--- config.mk ---
export PLATFORM = ihp-sg13g2
export DESIGN_NAME = mux_scan_ctrl
export DESIGN_NICKNAME = d
export VERILOG_FILES = /design/src/rtl/mux_scan_ctrl.sv
export SDC_FILE = /design/constraint.sdc
export NUM_CORES = 1
export LEC_CHECK = 0
export ABC_AREA = 1
export BUFFER_PORTS_ARGS = -buffer_cell sg13g2_buf_2
export CORE_MARGIN = 18
export CORE_UTILIZATION = 45
export CTS_CLUSTER_SIZE = 4
export DETAILED_ROUTE_END_ITERATION = 16
export PLACE_DENSITY = 0.76
export SYNTH_ARGS = -nofsm -noshare
export SYNTH_HDL_FRONTEND = slang
export SYNTH_SLANG_ARGS = --single-unit
--- constraint.sdc ---
create_clock -name clk -period 0.9 [get_ports clk]
set_clock_uncertainty 0.05 [all_clocks]
set_input_delay 0.09 -clock clk [delete_from_list [all_inputs] [get_ports clk]]
set_output_delay 0.09 -clock clk [all_outputs]
set_load 0.05 [all_outputs]
--- src/rtl/mux_scan_ctrl.sv ---
// Round-robin sequencer for an 8:1 channel mux.
// Selects, dwells, captures and hands off samples over valid/ready.
module mux_scan_ctrl #(
    parameter int DWELL = 4,
    parameter int W     = 4
) (
    input  logic         clk,
    input  logic         rst,
    input  logic         EN,
    input  logic [7:0]   MASK,
    input  logic [W-1:0] D,
    input  logic         READY,
    output logic [2:0]   S,
    output logic [W-1:0] Q,
    output logic [2:0]   QCH,
    output logic         VALID,
    output logic         FRAME
);

    typedef enum logic [1:0] {
        ST_IDLE,
        ST_DWELL,
        ST_OUT
    } state_t;

    state_t     state;
    logic [3:0] cnt;

    logic [2:0] lowest;
    logic [2:0] above;
    logic       found_above;
    logic [2:0] next_ch;
    logic       wrap;

    // Lowest enabled channel overall and lowest enabled channel above S.
    always_comb begin
        lowest      = 3'd0;
        above       = 3'd0;
        found_above = 1'b0;
        for (int i = 7; i >= 0; i--) begin
            if (MASK[i]) begin
                lowest = i[2:0];
                if (i[2:0] > S) begin
                    above       = i[2:0];
                    found_above = 1'b1;
                end
            end
        end
        next_ch = found_above ? above : lowest;
        wrap    = (MASK != 8'd0) && !found_above;
    end

    // Frame marks the handshake that closes a scan pass.
    assign FRAME = (state == ST_OUT) && READY && wrap;

    // Scan state machine: select, dwell, capture, hand off.
    always_ff @(posedge clk or posedge rst) begin
        if (rst) begin
            state <= ST_IDLE;
            cnt   <= 4'd0;
            S     <= 3'd0;
            Q     <= '0;
            QCH   <= 3'd0;
            VALID <= 1'b0;
        end else begin
            unique case (state)
                ST_IDLE: begin
                    if (EN && (MASK != 8'd0)) begin
                        S     <= lowest;
                        cnt   <= 4'd0;
                        state <= ST_DWELL;
                    end
                end
                ST_DWELL: begin
                    if (!EN) begin
                        state <= ST_IDLE;
                    end else if (cnt == 4'(DWELL - 1)) begin
                        Q     <= D;
                        QCH   <= S;
                        VALID <= 1'b1;
                        state <= ST_OUT;
                    end else begin
                        cnt <= cnt + 4'd1;
                    end
                end
                ST_OUT: begin
                    if (READY) begin
                        VALID <= 1'b0;
                        if (!EN || (MASK == 8'd0)) begin
                            state <= ST_IDLE;
                        end else begin
                            S     <= next_ch;
                            cnt   <= 4'd0;
                            state <= ST_DWELL;
                        end
                    end
                end
                default: state <= ST_IDLE;
            endcase
        end
    end

endmodule

--- ihp-sg13g2_excerpts/config.mk ---
# Excerpt of ihp-sg13g2/config.mk
# A value set with ?= is a default, which the design's own settings replace.
export DONT_USE_CELLS += \
sg13g2_lgcp_1 \
sg13g2_sighold \
sg13g2_slgcp_1 \
sg13g2_dfrbp_2
export MIN_ROUTING_LAYER    ?= Metal2
export MAX_ROUTING_LAYER    ?= Metal5
--- ihp-sg13g2_excerpts/tech.lef ---
# Excerpt of ihp-sg13g2/lef/sg13g2_tech.lef
LAYER Metal1
  TYPE ROUTING ;
  DIRECTION HORIZONTAL ;
  PITCH 0.42 ;
  WIDTH 0.16 ;
END Metal1
LAYER Metal2
  TYPE ROUTING ;
  DIRECTION VERTICAL ;
  PITCH 0.48 ;
  WIDTH 0.20 ;
END Metal2
LAYER Metal3
  TYPE ROUTING ;
  DIRECTION HORIZONTAL ;
  PITCH 0.42 ;
  WIDTH 0.20 ;
END Metal3
LAYER Metal4
  TYPE ROUTING ;
  DIRECTION VERTICAL ;
  PITCH 0.48 ;
  WIDTH 0.20 ;
END Metal4
LAYER Metal5
  TYPE ROUTING ;
  DIRECTION HORIZONTAL ;
  PITCH 0.42 ;
  WIDTH 0.20 ;
END Metal5
# Excerpt of ihp-sg13g2/lef/sg13g2_stdcell.lef
SITE CoreSite
  CLASS CORE ;
  SIZE 0.48 BY 3.78 ;
END CoreSite
--- ihp-sg13g2_excerpts/setRC.tcl ---
# Excerpt of ihp-sg13g2/setRC.tcl
# Resistance in kohm and capacitance in pF, per um of wire. Final timing uses extracted values instead.
set_layer_rc -layer Metal2 -resistance 2.53519E-03 -capacitance 1.69121E-04
set_layer_rc -layer Metal3 -resistance 1.54329E-03 -capacitance 1.82832E-04
set_layer_rc -layer Metal4 -resistance 6.31424E-04 -capacitance 1.66454E-04
set_layer_rc -layer Metal5 -resistance 6.84051E-04 -capacitance 8.57431E-05
set_wire_rc -signal -resistance 2.07259E-03 -capacitance 1.73072E-04
set_wire_rc -clock -resistance 2.48603E-03 -capacitance 1.44812E-04
--- ihp-sg13g2_excerpts/cells.lib ---
/* Excerpt of the cell library that the flow read, with its values unchanged. It holds, for a
   selection of cell families, the type with the most total area after synthesis of run 1. It also
   covers part of the worst setup path after layout of run 1. Some of that path's arcs have their
   delay table, in full. Other cells, attributes and tables are omitted. */
/* ihp-sg13g2/lib/sg13g2_stdcell_typ_1p20V_25C.lib */
library (sg13g2_stdcell_typ_1p20V_25C) {
  delay_model : table_lookup;
  capacitive_load_unit (1,pf);
  leakage_power_unit : "1pW";
  time_unit : "1ns";
  voltage_unit : "1V";
  nom_temperature : 25;
  nom_voltage : 1.2;
  operating_conditions (sg13g2_stdcell_typ_1p20V_25C) {
    process : 1;
    temperature : 25;
    voltage : 1.2;
  }
  lu_table_template (TIMING_DELAY_7x7ds1) {
    variable_1 : input_net_transition;
    variable_2 : total_output_net_capacitance;
  }
  cell (sg13g2_a21oi_2) {
    area : 14.5152;
    pin (Y) {
      direction : "output";
      function : "!((A1*A2)+B1)";
      timing () {
        related_pin : "A2";
        timing_sense : negative_unate;
        timing_type : combinational;
        cell_rise (TIMING_DELAY_7x7ds1) {
          index_1 ("0.0186, 0.0966, 0.174, 0.3294, 0.6408, 1.263, 2.5074");
          index_2 ("0.001, 0.0468, 0.078, 0.1296, 0.216, 0.36, 0.6");
          values ( \
            "0.0509954, 0.185723, 0.276053, 0.425305, 0.674506, 1.09062, 1.78287", \
            "0.0785486, 0.218856, 0.309313, 0.458601, 0.708429, 1.12431, 1.81796", \
            "0.0945351, 0.246691, 0.338073, 0.487466, 0.737381, 1.15398, 1.84574", \
            "0.115043, 0.29586, 0.39299, 0.545452, 0.796008, 1.21197, 1.90491", \
            "0.139365, 0.374467, 0.487033, 0.653668, 0.913164, 1.33236, 2.02566", \
            "0.166534, 0.485578, 0.62723, 0.82579, 1.11708, 1.55978, 2.26214", \
            "0.203125, 0.633946, 0.824522, 1.08217, 1.43557, 1.9471, 2.70491" \
          );
        }
      }
    }
    pin (A1) {
      direction : "input";
      capacitance : 0.00581304;
      rise_capacitance : 0.00575811;
      fall_capacitance : 0.00586796;
    }
    pin (A2) {
      direction : "input";
      capacitance : 0.00608028;
      rise_capacitance : 0.00617136;
      fall_capacitance : 0.0059892;
    }
    pin (B1) {
      direction : "input";
      capacitance : 0.00564011;
      rise_capacitance : 0.00578165;
      fall_capacitance : 0.00549856;
    }
  }
  cell (sg13g2_dfrbpq_1) {
    area : 48.9888;
    cell_leakage_power : 510.516;
    pin (Q) {
      direction : "output";
      function : "IQ";
    }
    pin (CLK) {
      direction : "input";
      capacitance : 0.00276968;
      rise_capacitance : 0.00296935;
      fall_capacitance : 0.00253673;
    }
    pin (D) {
      direction : "input";
      capacitance : 0.00141962;
      rise_capacitance : 0.00140953;
      fall_capacitance : 0.00142972;
    }
    pin (RESET_B) {
      direction : "input";
      capacitance : 0.00508666;
      rise_capacitance : 0.00509659;
      fall_capacitance : 0.00507838;
    }
    ff (IQ,IQN) {
      clear : "RESET_B'";
      clocked_on : "CLK";
      next_state : "D";
    }
  }
  cell (sg13g2_dfrbpq_2) {
    area : 50.8032;
    pin (Q) {
      direction : "output";
      function : "IQ";
      timing () {
        related_pin : "CLK";
        timing_sense : non_unate;
        timing_type : rising_edge;
        cell_rise (TIMING_DELAY_7x7ds1) {
          index_1 ("0.0186, 0.0966, 0.174, 0.3294, 0.6408, 1.263, 2.5074");
          index_2 ("0.001, 0.0468, 0.078, 0.1296, 0.216, 0.36, 0.6");
          values ( \
            "0.167479, 0.239245, 0.282804, 0.354412, 0.474129, 0.673521, 1.006", \
            "0.205028, 0.276785, 0.320311, 0.392013, 0.511729, 0.711206, 1.04357", \
            "0.230715, 0.302456, 0.345941, 0.417511, 0.537241, 0.736556, 1.0695", \
            "0.269105, 0.340814, 0.384362, 0.455974, 0.575667, 0.774967, 1.10725", \
            "0.3243, 0.396061, 0.439583, 0.511148, 0.630938, 0.830225, 1.16242", \
            "0.400433, 0.47233, 0.515871, 0.587529, 0.707205, 0.906748, 1.23883", \
            "0.502744, 0.575123, 0.618683, 0.690349, 0.810033, 1.00941, 1.34157" \
          );
        }
      }
    }
    pin (CLK) {
      direction : "input";
      capacitance : 0.00277906;
      rise_capacitance : 0.00297907;
      fall_capacitance : 0.00254571;
    }
    pin (D) {
      direction : "input";
      capacitance : 0.00142328;
      rise_capacitance : 0.00141333;
      fall_capacitance : 0.00143324;
    }
    pin (RESET_B) {
      direction : "input";
      capacitance : 0.00513072;
      rise_capacitance : 0.00514108;
      fall_capacitance : 0.00512209;
    }
    ff (IQ,IQN) {
      clear : "RESET_B'";
      clocked_on : "CLK";
      next_state : "D";
    }
  }
  cell (sg13g2_inv_1) {
    area : 5.4432;
    cell_leakage_power : 63.0032;
    pin (Y) {
      direction : "output";
      function : "!(A)";
    }
    pin (A) {
      direction : "input";
      capacitance : 0.00286745;
      rise_capacitance : 0.0029192;
      fall_capacitance : 0.00281571;
    }
  }
  cell (sg13g2_mux2_1) {
    area : 18.144;
    cell_leakage_power : 246.339;
    pin (X) {
      direction : "output";
      function : "(!S*A0)+(S*A1)";
    }
    pin (A0) {
      direction : "input";
      capacitance : 0.00278055;
      rise_capacitance : 0.00282301;
      fall_capacitance : 0.00273808;
    }
    pin (A1) {
      direction : "input";
      capacitance : 0.00288461;
      rise_capacitance : 0.0029269;
      fall_capacitance : 0.00284232;
    }
    pin (S) {
      direction : "input";
      capacitance : 0.00505031;
      rise_capacitance : 0.00509659;
      fall_capacitance : 0.00500403;
    }
  }
  cell (sg13g2_nand2_1) {
    area : 7.2576;
    cell_leakage_power : 81.2456;
    pin (Y) {
      direction : "output";
      function : "!(A*B)";
    }
    pin (A) {
      direction : "input";
      capacitance : 0.00288593;
      rise_capacitance : 0.00292764;
      fall_capacitance : 0.00284422;
    }
    pin (B) {
      direction : "input";
      capacitance : 0.00297812;
      rise_capacitance : 0.00309603;
      fall_capacitance : 0.0028602;
    }
  }
  cell (sg13g2_nor4_2) {
    area : 21.7728;
    pin (Y) {
      direction : "output";
      function : "!(A+B+C+D)";
      timing () {
        related_pin : "C";
        timing_sense : negative_unate;
        timing_type : combinational;
        cell_rise (TIMING_DELAY_7x7ds1) {
          index_1 ("0.0186, 0.0966, 0.174, 0.3294, 0.6408, 1.263, 2.5074");
          index_2 ("0.001, 0.0468, 0.078, 0.1296, 0.216, 0.36, 0.6");
          values ( \
            "0.0914896, 0.366506, 0.550948, 0.855455, 1.36546, 2.2153, 3.6316", \
            "0.115165, 0.392629, 0.577629, 0.883228, 1.39341, 2.24354, 3.6603", \
            "0.13108, 0.416917, 0.602156, 0.908036, 1.41844, 2.26848, 3.6865", \
            "0.153907, 0.466131, 0.653109, 0.959166, 1.47017, 2.32141, 3.73868", \
            "0.184139, 0.555214, 0.753106, 1.06475, 1.57717, 2.42881, 3.84633", \
            "0.230443, 0.693614, 0.92144, 1.25852, 1.78741, 2.64101, 4.05772", \
            "0.308915, 0.898428, 1.17894, 1.57503, 2.16212, 3.05847, 4.48963" \
          );
        }
      }
    }
    pin (A) {
      direction : "input";
      capacitance : 0.00575888;
      rise_capacitance : 0.00569235;
      fall_capacitance : 0.0058254;
    }
    pin (B) {
      direction : "input";
      capacitance : 0.00571716;
      rise_capacitance : 0.00569981;
      fall_capacitance : 0.0057345;
    }
    pin (C) {
      direction : "input";
      capacitance : 0.00567206;
      rise_capacitance : 0.00570015;
      fall_capacitance : 0.00564397;
    }
    pin (D) {
      direction : "input";
      capacitance : 0.00553397;
      rise_capacitance : 0.00571868;
      fall_capacitance : 0.00534926;
    }
  }
  cell (sg13g2_o21ai_1) {
    area : 9.072;
    cell_leakage_power : 126.64;
    pin (Y) {
      direction : "output";
      function : "!((A1+A2)*B1)";
    }
    pin (A1) {
      direction : "input";
      capacitance : 0.00337155;
      rise_capacitance : 0.00346418;
      fall_capacitance : 0.00327892;
    }
    pin (A2) {
      direction : "input";
      capacitance : 0.0033406;
      rise_capacitance : 0.00352754;
      fall_capacitance : 0.00315366;
    }
    pin (B1) {
      direction : "input";
      capacitance : 0.00320963;
      rise_capacitance : 0.00329962;
      fall_capacitance : 0.00311964;
    }
  }
}
-- After elaboration in Yosys (flattened, before gate mapping)
Index checks and enable logic that the tools add are counted.
- bits in registers: 17
- output and inout bits: 12
- input port bits: 16
- word-level logic and storage cells: 99
- reduce and logical (&&, ||, !) cells: 18
- add/subtract/negate cells: 1
- $lt $le $gt $ge: 7
- eq/ne operators: 10
- mux-type cells: 57
- operators with widths (kind ; number):
    2-to-1 mux 3 bit ; 26
    2-to-1 mux 4 bit ; 5
    2-to-1 mux 1 bit ; 18
    > comparator 3 bit (first input constant) ; 4
    inequality test 2 bit (second input constant) ; 6
    case mux 4 bit (3 select lines) ; 1
    zero test 8 bit ; 1
    2-to-1 mux 2 bit ; 4
    AND reduction 4 bit ; 2
    nonzero test 8 bit ; 1
    > comparator 2 x 3 -> 1 bit (first input constant) ; 2
    case mux 2 bit (3 select lines) ; 1
    case mux 3 bit (2 select lines) ; 1
    AND reduction 3 bit ; 2
    AND reduction 6 bit ; 1
    adder 4 x 1 -> 4 bit (second input constant) ; 1
    equality test 4 x 2 -> 1 bit (second input constant) ; 1
    logical AND 1 bit ; 4
    nonzero test 2 bit ; 2
    > comparator 1 x 3 -> 1 bit (first input constant) ; 1
    inequality test 3 bit (second input constant) ; 1
    nonzero test 3 bit ; 1
    equality test 2 x 1 -> 1 bit (second input constant) ; 1
    equality test 2 bit (second input constant) ; 1
    4 further kinds ; 5

-- Logic depth before layout (Yosys ltp)
Gate-level depths: netlist of run 1.
- depth after elaboration: 19
- depth in mapped cells: 11
- mapped depth without buffers: 11

-- Worst setup path before layout of run 1
No wires, ideal clock.
- path type: register -> output
- start point: reg S[1]
- end point: out FRAME
- required time: 0.760 ns
- path slack: -0.634 ns
- arrival time: 1.394 ns
- stages on the path, launching flop included: 7
- buffers on the path: 0
- cells stage by stage: dfrbpq_1 > inv_1 > nand2_1 > nand2_1 > a21oi_1 > nand2_1 > nor4_1
- longest elaborated chain between the ends: 18
- elaborated cells on any way between the ends: 24
- those cells by class: 7 x order compare; 14 x mux; 3 x reduce/logical
- RTL lines (element ; line ; text):
    start, declared ; 13 ; output logic [2:0] S,
    start signal, assigned ; 69 ; S <= lowest;
    start signal, assigned ; 92 ; S <= next_ch;
    > comparator 3 bit ; 43 ; if (i[2:0] > S) begin
    2-to-1 mux 1 bit ; 43 ;
    2-to-1 mux 1 bit ; 41 ; if (MASK[i]) begin
    2-to-1 mux 1 bit ; 43 ;
    2-to-1 mux 1 bit ; 41 ;
    2-to-1 mux 1 bit ; 43 ;
    2-to-1 mux 1 bit ; 41 ;
    2-to-1 mux 1 bit ; 43 ;
    [... 2 more ...] ; - ;
    2-to-1 mux 1 bit ; 41 ;
    2-to-1 mux 1 bit ; 43 ;
    2-to-1 mux 1 bit ; 41 ;
    2-to-1 mux 1 bit ; 43 ;
    2-to-1 mux 1 bit * ; 41 ;
    zero test 1 bit * ; 50 ; wrap = (MASK != 8'd0) && !found_above;
    logical AND 1 bit * ; 50 ;
    logical AND 1 bit * ; 54 ; assign FRAME = (state == ST_OUT) && READY && wrap;
    end, declared ; 17 ; output logic FRAME
Every way passes the cells marked *; elsewhere a longest branch is shown, timed or not.

-- Worst setup path after layout of run 1
Same ends and word-level chain as after synthesis.

-- Cells and area after synthesis of run 1, for the excerpt's cell types
- instances and area (library cell ; number ; total area (sq um)):
    dfrbpq_1 ; 17 ; 832.8
    nand2_1 ; 33 ; 239.5
    inv_1 ; 17 ; 92.5
    o21ai_1 ; 9 ; 81.6
    mux2_1 ; 4 ; 72.6
    types not in the excerpt (16) ; 50 ; 468.0
    total ; 130 ; 1787.1

-- Cell delays on the worst setup path of the routed design of run 1
Loads are pin plus wire capacitance. Wire resistance can move a delay away from a plain table lookup.
- path type: register -> output
- clock arrival at the launching flip-flop: 0.1905 ns
- arcs (library cell ; timing arc ; transitions ; wire delay to the input (ns) ; input transition (ns) ; load capacitance (pF) ; cell delay (ns)):
    dfrbpq_2 ; CLK to Q ; rise to rise ; 0.0000 ; 0.0570 ; 0.0354 ; 0.2393
    nand3_1 ; B to Y ; rise to fall ; 0.0010 ; 0.0825 ; 0.0107 ; 0.1363
    a21oi_2 ; A2 to Y ; fall to rise ; 0.0001 ; 0.1146 ; 0.0127 ; 0.1188
    nand2_2 ; A to Y ; rise to fall ; 0.0002 ; 0.0824 ; 0.0119 ; 0.0727
    nor4_2 ; C to Y ; fall to rise ; 0.0001 ; 0.0556 ; 0.0145 ; 0.1842
    buf_8 ; A to X ; rise to rise ; 0.0004 ; 0.1799 ; 0.0578 ; 0.1422
- arrival time: 1.0874 ns
- required time: 0.7600 ns
- path slack: -0.3274 ns

==> metrics.txt, run 1 <==
status=finished, violations left; failing checks=negative setup slack; Final Hold Vio Count=0; Setup violations, final=17; Yosys top cell area share=0.466; most frequent cell after synthesis=nand2_1; effective utilization at floorplan=0.474; fin crit period=1.23 ns; # IOs=28; Peak VDD IR=13500 uV; Post-synth top cells=33 x nand2_1, 17 x dfrbpq_1, 17 x inv_1; crit path DAT=1.09 ns; Gate Count Post-Synth=130; TritonCTS Sinks=17; pins over their fanout limit=0; syn_area_per_cell=13.7 um2; n_taps=0; Antenna Cells=0; CTS tree=built; Pwr Density=1230 nW/um2; Area contributors post-synth=dfrbpq_1 47%, nand2_1 13%, inv_1 5.2%; endpoint type of the worst setup path=output port; yosys warns=1; largest net degree at the start of global routing=9; post-synth cell types=21; Clock Tree Buf Depth=2; Top delay family on crit path=simple AND/OR/NAND/NOR gates; Crit path largest cell delay=0.24 ns; Routed Antenna Nets=0; Worst EP required=0.76 ns; Die Y=99.0 um; clk slew on worst S/H paths=0.06 ns; CTS buffer count=5; Hold Path Class=in -> reg; HPWL Detailed=3180 um; unrepaired setup endpoints after global routing=true; share of cells above drive strength 1=0.379; max-cap violations=0; total core area=3770 um2; gr ovfl total=0; Clock H-tree levels=2; Die X=99.0 um; Skew-Pair Late Insertion Delay=0.19 ns; cell area after layout=2680 um2; Die Footprint=9800 um2; worst setup path class=reg -> out; DRC violations left=0; Synth-to-Final Area Change=49.8%; CP max FO=5; final worst-path cycle share=1.36; crit-path cells=nand3_1, a21oi_2, nand2_2, nor4_2, buf_8; antenna violations before repair=0; Total Wirelength=4470 um; Via density=5.37; global-route wire length before repair=6600 um; Overall Global Routing Usage=0.0639; Max Clk Rate=815 MHz; Setup crit start kind=register; Initial DRC Count=97; DP Area=2400 um2; fin worst setup slack=-0.327 ns; FILL cells=180; CP Buf/Inv Count=1; LEAKAGE=0.0873 uW; Post-CTS Hold Buffers=0; Hold WS=0.0389 ns; fin nets=234; Seq/Total Area, Yosys=0.466; Rows=16; DRT Pass-1 Iters=4; slowest CP cell=dfrbpq_2; vias in the first global route=1117; via count=1177; drt wl/cell=20.4 um; mapped cell area=1790 um2; Synth area leader=dfrbpq_1; Root Buffer=buf_2; slew margin rel.=0.909; worst-margin pin slew=0.227 ns; syn_nets=146; Pins Over Slew Limit=0; Yosys reg bits=17; Post-synth top flop=dfrbpq_1; Buffers on Ports=27; Routability Congestion=0.489
## final timing paths
| check | cells after the start | slack [ns] | startpoint | endpoint |
|---|---|---|---|---|
| max reg2reg | 10 | -0.27 | S[1] | S[0] |
| max | 5 | -0.33 | S[1] | FRAME |
| min in group asynchronous | 2 | 0.08 | rst | state[0] |
| max in group asynchronous | 3 | 0.43 | rst | cnt[0] |
| min reg2reg | 2 | 0.24 | QCH[2] | QCH[2] |
| min | 2 | 0.04 | D[0] | Q[0] |
## final cells by class
type	count	area [um2]	share of cell area
multi-input cells	92	922	0.344
flip-flops and latches	17	846	0.316
repair buffers	82	720	0.269
inverters	20	129	0.0481
clock buffers	5	45.4	0.0169
clock inverters	3	16.3	0.00610
## kinds of logic after synthesis
kind of cell	synth area share
AND/OR/NAND/NOR	0.319
buffers and inverters	0.0741
flip-flops	0.466
multiplexers	0.0406
AO/OA/AOI/OAI	0.100
## registers in the layout (all words and copies together) (netlist names)
signal  count
Q           4
S           3
cnt         4
VALID       1
QCH         3
state       2
## cells in the final DEF, fill, tap and decap left out
| cell type | count |
|---|---|
| buf_1 | 45 |
| buf_2 | 38 |
| nand2_1 | 23 |
| inv_1 | 16 |
| nand2_2 | 13 |
| dfrbpq_1 | 10 |
| o21ai_1 | 9 |
| nand3_1 | 9 |
| dfrbpq_2 | 7 |
| nor2_2 | 6 |
| nor2_1 | 6 |
| inv_2 | 5 |
| mux2_1 | 4 |
| nand2b_1 | 4 |
| a21oi_1 | 4 |
| buf_8 | 4 |
| a21oi_2 | 3 |
| nor3_2 | 2 |
| inv_4 | 2 |
| and2_1 | 2 |
| a22oi_1 | 2 |
| nor4_2 | 2 |
| nand4_1 | 1 |
| nor2b_2 | 1 |
| a21o_1 | 1 |
## power by group
group,internal (uW),switching [uW]
combinational,516,888
sequential,1450,141
clock,120,173
## metrics by stage
| step | setup slack, ns | power, uW | TNS [ns] | std cells | util |
|---|---|---|---|---|---|
| floorplan | -0.228 | 2370 | -0.377 | 130 | - |
| global placement | -0.0807 | 2790 | -0.341 | 199 | 0.635 |
| detailed placement | -0.109 | 2830 | -0.738 | 199 | 0.635 |
| CTS | -0.290 | 3170 | -1.09 | 214 | 0.683 |
| global route | -0.408 | 3460 | -3.06 | 219 | 0.710 |
| finish | -0.327 | 3290 | -2.27 | 219 | 0.710 |
## worst register-to-register path, stage delays in order (launching register included)
cell      delay (ns)
dfrbpq_2        0.24
nand3_1         0.14
a21oi_2         0.12
nand2_2         0.07
buf_1           0.07
buf_2           0.07
nand2_2         0.04
nand2_2         0.06
nor2_2          0.06
nor2_1          0.05
a21oi_1         0.07
## what timing repair did
item | in CTS | in global routing
pin swaps | 7 | 6
setup buffers | 7 | 8
gates resized for setup | 12 | 16
endpoints found under the hold margin | 0 | 0
setup endpoints to repair | 14 | 17
## layer usage
layer | vias up | track usage | routed length [um]
Metal4 | 0 | 0.00615 | 383
Metal1 | 603 | - | -
Metal5 | - | 0 | 0
Metal2 | 508 | 0.164 | 2350
Metal3 | 66 | 0.0947 | 1740
Note: power is estimated with default switching activity, not from simulation.
==> run 2: changes to the inputs <==
- CELL_PAD_IN_SITES_DETAIL_PLACEMENT: default -> 1
- CELL_PAD_IN_SITES_GLOBAL_PLACEMENT: default -> 1
- CORE_UTILIZATION: 45 -> 40
- PLACE_DENSITY: 0.76 -> 0.83
- clock period: 0.9 -> 1.3 ns (I/O delays scaled with it)
==> metrics.txt, run 2 (synthesis results as in run 1) <==
worst-margin pin slew=0.245 ns (+0.0181 ns); effective utilization at floorplan=0.420 (-0.0537); Routability Congestion=0.494 (+0.86%); dpl ws=0.141 ns (+0.250 ns); worst setup path class=reg -> out; Pins Over Slew Limit=0 (unchanged); Peak VDD IR=4790 uV (-64%); CP max FO=5 (unchanged); share of cells above drive strength 1=0.302 (-0.0767); vias in the first global route=997 (-11%); Clock H-tree levels=2 (unchanged); Die Footprint=10600 um2 (+7.9%); Metal3 Routed Length=1490 um (-14%); Worst EP required=1.12 ns (+0.36 ns); Pwr Density=946 nW/um2 (-23%); fin nets=187 (-20%); TritonCTS Sinks=17 (unchanged); Post-CTS Hold Buffers=0 (unchanged); crit path DAT=1.09 ns (about the same); Die Y=103 um (+3.9%); gr ovfl total=0 (unchanged); Rows=17 (+1); Via density=5.42 (+0.82%); largest net degree at the start of global routing=9 (unchanged); Final Core Density=0.514 (-0.195); CTS tree=built; global-route wire length before repair=6400 um (-3.0%); Root Buffer=buf_2; WL Metal4=14 um (-96%); Setup crit start kind=register; Hold Path Class=in -> reg; Overall Global Routing Usage=0.0561 (-0.00776); Antenna Cells=0 (unchanged); Initial DRC Count=54 (-44%); antenna violations before repair=0 (unchanged); HPWL Detailed=3280 um (+3.0%); Routed Antenna Nets=0 (unchanged); status=completed; fin worst setup slack=0.0340 ns (+0.361 ns); Buffers on Ports=27 (unchanged); via count=932 (-21%); clk slew on worst S/H paths=0.06 ns (about the same); drt wl/cell=23.5 um (+15%); unrepaired setup endpoints after global routing=true; Final Hold Vio Count=0 (unchanged); CTS buffer count=5 (unchanged); total core area=4260 um2 (+13%); fin crit period=1.27 ns; DRC violations left=0 (unchanged); Synth-to-Final Area Change=22.5%; commonest non-fill, non-tap cells in the layout=31 x nand2_1, 31 x buf_2, 18 x inv_1, 14 x dfrbpq_1; DP Area=2060 um2 (-14%); Skew-Pair Late Insertion Delay=0.19 ns (about the same); cell area after layout=2190 um2 (-18%); n_taps=0 (unchanged); Total Wirelength=4040 um (-9.6%); DRT Pass-1 Iters=3 (-1); Clock Tree Buf Depth=2 (unchanged); final worst-path cycle share=0.974; # IOs=28 (unchanged); pins over their fanout limit=0 (unchanged); Top Registers=Q x4, cnt x4; Die X=103 um (+3.9%); slew margin rel.=0.902 (-0.00721); Max Clk Rate=790 MHz; max-cap violations=0 (unchanged); LEAKAGE=0.120 uW (+37%); endpoint type of the worst setup path=output port; WL Metal2=2540 um (+7.9%); Setup violations, final=0 (-17)
run 2: cell types whose count changed in the layout (fill, tap and decap cells not counted), sizes merged:
cell  before  now
buf       87   40
run 2: cell type report:
class / instances / area [um2]
sequential: 17 / 838
fill: 332 / 2070
multi-input combinational: 92 / 851
clock buffer: 5 / 45.4
timing repair buffer: 35 / 318
inverter: 20 / 122
clock inverter: 3 / 16.3
run 2: critical path: stages (launching register included):
cell and delay, ns:
dfrbpq_2 0.22, nand2_1 0.07, nand2_1 0.05, inv_1 0.04, a21oi_2 0.08, nand2_2 0.08, nor4_2 0.21, buf_8 0.14
run 2: metrics by stage:
step | std cells | total power, uW | hold WS [ns] | setup TNS (ns)
detailed placement | 160 | 1840 | 0.237 | 0
global route | 172 | 2190 | 0.0661 | -0.0837
global placement | 160 | 1820 | 0.228 | 0
finish | 172 | 2070 | 0.0829 | 0
floorplan | 130 | 1600 | 0.211 | 0
CTS | 168 | 2060 | 0.0667 | 0
run 2: path summary, 6_finish.rpt:
| check | startpoint | endpoint | slack [ns] | depth (start not counted) |
|---|---|---|---|---|
| max in group asynchronous | rst | S[0] | 0.68 | 3 |
| worst min register to register | cnt[1] | cnt[1] | 0.25 | 2 |
| worst max register to register | state[0] | S[2] | 0.21 | 8 |
| worst max-delay path | S[1] | FRAME | 0.03 | 7 |
| min in group asynchronous | rst | Q[2] | 0.21 | 2 |
| worst min-delay path | D[1] | Q[1] | 0.08 | 2 |
run 2: what timing repair did:
item / 4_1_cts / 5_1_grt
resized for setup: 7 / 4
setup buffers: 0 / 4
pin swaps: 1 / 1
endpoints found under the setup margin: 1 / 1
run 2: layer usage:
metal | vias up | part of all wire | track usage
Metal4 | 0 | 0.0035 | 0
Metal5 | - | 0 | 0
Metal2 | 414 | 0.63 | 0.161
Metal1 | 512 | - | -
Metal3 | 6 | 0.37 | 0.0754
run 2: power breakdown:
part	internal (uW)	switching, uW	total (uW)
Clock	83.5	128	211
Combinational	244	530	774
Sequential	993	92.8	1090
==> run 3: changes to the inputs <==
- PLACE_DENSITY: 0.83 -> 0.81
==> metrics.txt, run 3 (synthesis results as in run 1) <==
status=completed; Worst EP required=1.12 ns (about the same); # IOs=28 (unchanged); DP Area=2060 um2 (+0.35%); dpl ws=0.157 ns (+0.0163 ns); worst-margin pin slew=0.226 ns (-0.0189 ns); max-cap violations=0 (unchanged); effective utilization at floorplan=0.420 (unchanged); Overall Global Routing Usage=0.0520 (-0.00414); CP Buf/Inv Count=2 (unchanged); Worst R2R Setup Slack=0.13 ns (-0.08 ns); n_taps=0 (unchanged); Routed Antenna Nets=0 (unchanged); WL Metal2=2370 um (-6.6%); cell area after layout=2240 um2 (+2.2%); Synth-to-Final Area Change=25.2%; fin worst setup slack=0.0747 ns (+0.0406 ns); slew margin rel.=0.910 (+0.00754); global-route wire length before repair=5950 um (-7.1%); Skew-Pair Late Insertion Delay=0.19 ns (about the same); fin nets=193 (+3.2%); Metal3 Routed Length=1590 um (+6.6%); commonest non-fill, non-tap cells in the layout=31 x buf_2, 30 x nand2_1, 18 x inv_1, 14 x dfrbpq_1, 14 x buf_1; total core area=4260 um2 (unchanged); crit path DAT=1.05 ns (-0.04 ns); Via density=5.52 (+1.9%); TritonCTS Sinks=17 (unchanged); DRT Pass-1 Iters=4 (+1); HPWL Detailed=3170 um (-3.5%); Fin Setup TNS=0 ns (unchanged); Non-Filler Instances=178 (+3.5%); DRC violations left=0 (unchanged); cell mode on critical path=nand2_2; Placed Instances=161 (+0.63%); register area=838 um2 (unchanged); Crit path largest cell delay=0.22 ns (about the same); Die Footprint=10600 um2 (unchanged); via count=983 (+5.5%); drt wl/cell=22.5 um (-4.3%); CTS tree=built; Top Registers=Q x4, cnt x4; Buffers on Ports=27 (unchanged); Pwr Density=930 nW/um2 (-1.7%); Peak VDD IR=5310 uV (+11%); largest net degree at the start of global routing=9 (unchanged); Clock H-tree levels=2 (unchanged); Worst R2R End=S[1]; share of cells above drive strength 1=0.298 (-0.00457); Hold WS=0.0832 ns (+0.000307 ns); LEAKAGE=0.116 uW (-3.4%); clk slew on worst S/H paths=0.06 ns (about the same); multi-input logic area=855 um2 (+0.43%); antenna violations before repair=0 (unchanged); endpoint type of the worst setup path=output port; RR Startpoint=S[2]; CP max FO=5 (unchanged); Total Wirelength=4010 um (-0.94%); gr ovfl total=0 (unchanged); unrepaired setup endpoints after global routing=true; final worst-path cycle share=0.943 (-0.0313); Final Hold Vio Count=0 (unchanged); FILL cells=327 (-1.5%); Rows=17 (unchanged); Antenna Cells=0 (unchanged); Hold Path Class=in -> reg; pins over their fanout limit=0 (unchanged); Root Buffer=buf_2; fin crit period=1.23 ns (-0.0406 ns); reg2reg path depth=9 (+1); crit-path cells=inv_1, nand2_1, nand2_2, a21oi_2, nand2_2, nor4_2, buf_8; Top delay family on crit path=simple AND/OR/NAND/NOR gates; Die Y=103 um (unchanged); end point of the critical path=FRAME; WL Metal4=45 um (+220%); Die X=103 um (unchanged); commonest non-fill, non-tap cell in the layout=buf_2; Clock Tree Buf Depth=2 (unchanged); slowest CP cell=dfrbpq_2; Worst setup startpoint=S[0]; Setup crit start kind=register; Initial DRC Count=31 (-43%); Setup violations, final=0 (unchanged); Max Clk Rate=816 MHz (+3.3%); Routability Congestion=0.484 (-2.0%); worst setup path class=reg -> out; CTS buffer count=5 (unchanged); Pins Over Slew Limit=0 (unchanged); Worst path depth=7 (unchanged); vias in the first global route=969 (-2.8%)
run 3: cell types whose count changed in the layout (fill, tap and decap cells not counted), sizes merged:
cell | previous run | this run
buf | 40 | 46
run 3: worst min path at each step:
| stage | cells past startpoint | endpoint | slack (ns) | from |
|---|---|---|---|---|
| 6_report | 2 | Q[1] | 0.08 | D[1] |
| 3_3_place_gp | 2 | QCH[2] | 0.23 | QCH[2] |
| 5_1_grt | 2 | Q[0] | 0.07 | D[0] |
| 2_1_floorplan | 1 | Q[0] | 0.21 | D[0] |
| 4_1_cts | 2 | Q[1] | 0.08 | D[1] |
| 3_5_place_dp | 2 | QCH[1] | 0.24 | QCH[1] |
run 3: cell type report:
class	count	share of cell area
multi-input cells	92	0.382
flip-flops and latches	17	0.375
repair buffers	41	0.161
inverters	20	0.0543
clock buffers	5	0.0203
clock inverters	3	0.00730
run 3: what timing repair did:
action,4_1_cts,5_1_grt
hold buffers,0,0
pin swaps,0,2
setup buffers,0,9
gates resized for setup,5,7
setup endpoints to repair,1,1
run 3: stage by stage:
step / util / total power (uW)
5_1_grt: 0.526 / 2210
6_report: 0.526 / 2080
3_3_place_gp: 0.485 / 1820
4_1_cts: 0.504 / 2060
3_5_place_dp: 0.485 / 1840
2_1_floorplan: - / 1600
run 3: worst register-to-register path: stages (launching register included):
cell and delay [ns]:
dfrbpq_2 0.24, nand3_1 0.13, a21oi_2 0.10, buf_1 0.09, buf_1 0.07, buf_1 0.06, buf_1 0.06, o21ai_1 0.07
a21oi_1 0.08, a22oi_1 0.09
run 3: power by group:
part           switching, uW  internal [uW]  total, uW
Sequential              98.6            994       1090
Clock                    123           83.3        206
Combinational            532            250        782
Total                    754           1330       2080
run 3: layer usage:
layer,share of wire,up-vias,GRT usage
Metal2,0.59,442,0.136
Metal5,0,-,0
Metal1,-,531,-
Metal3,0.40,10,0.0795
Metal4,0.011,0,0
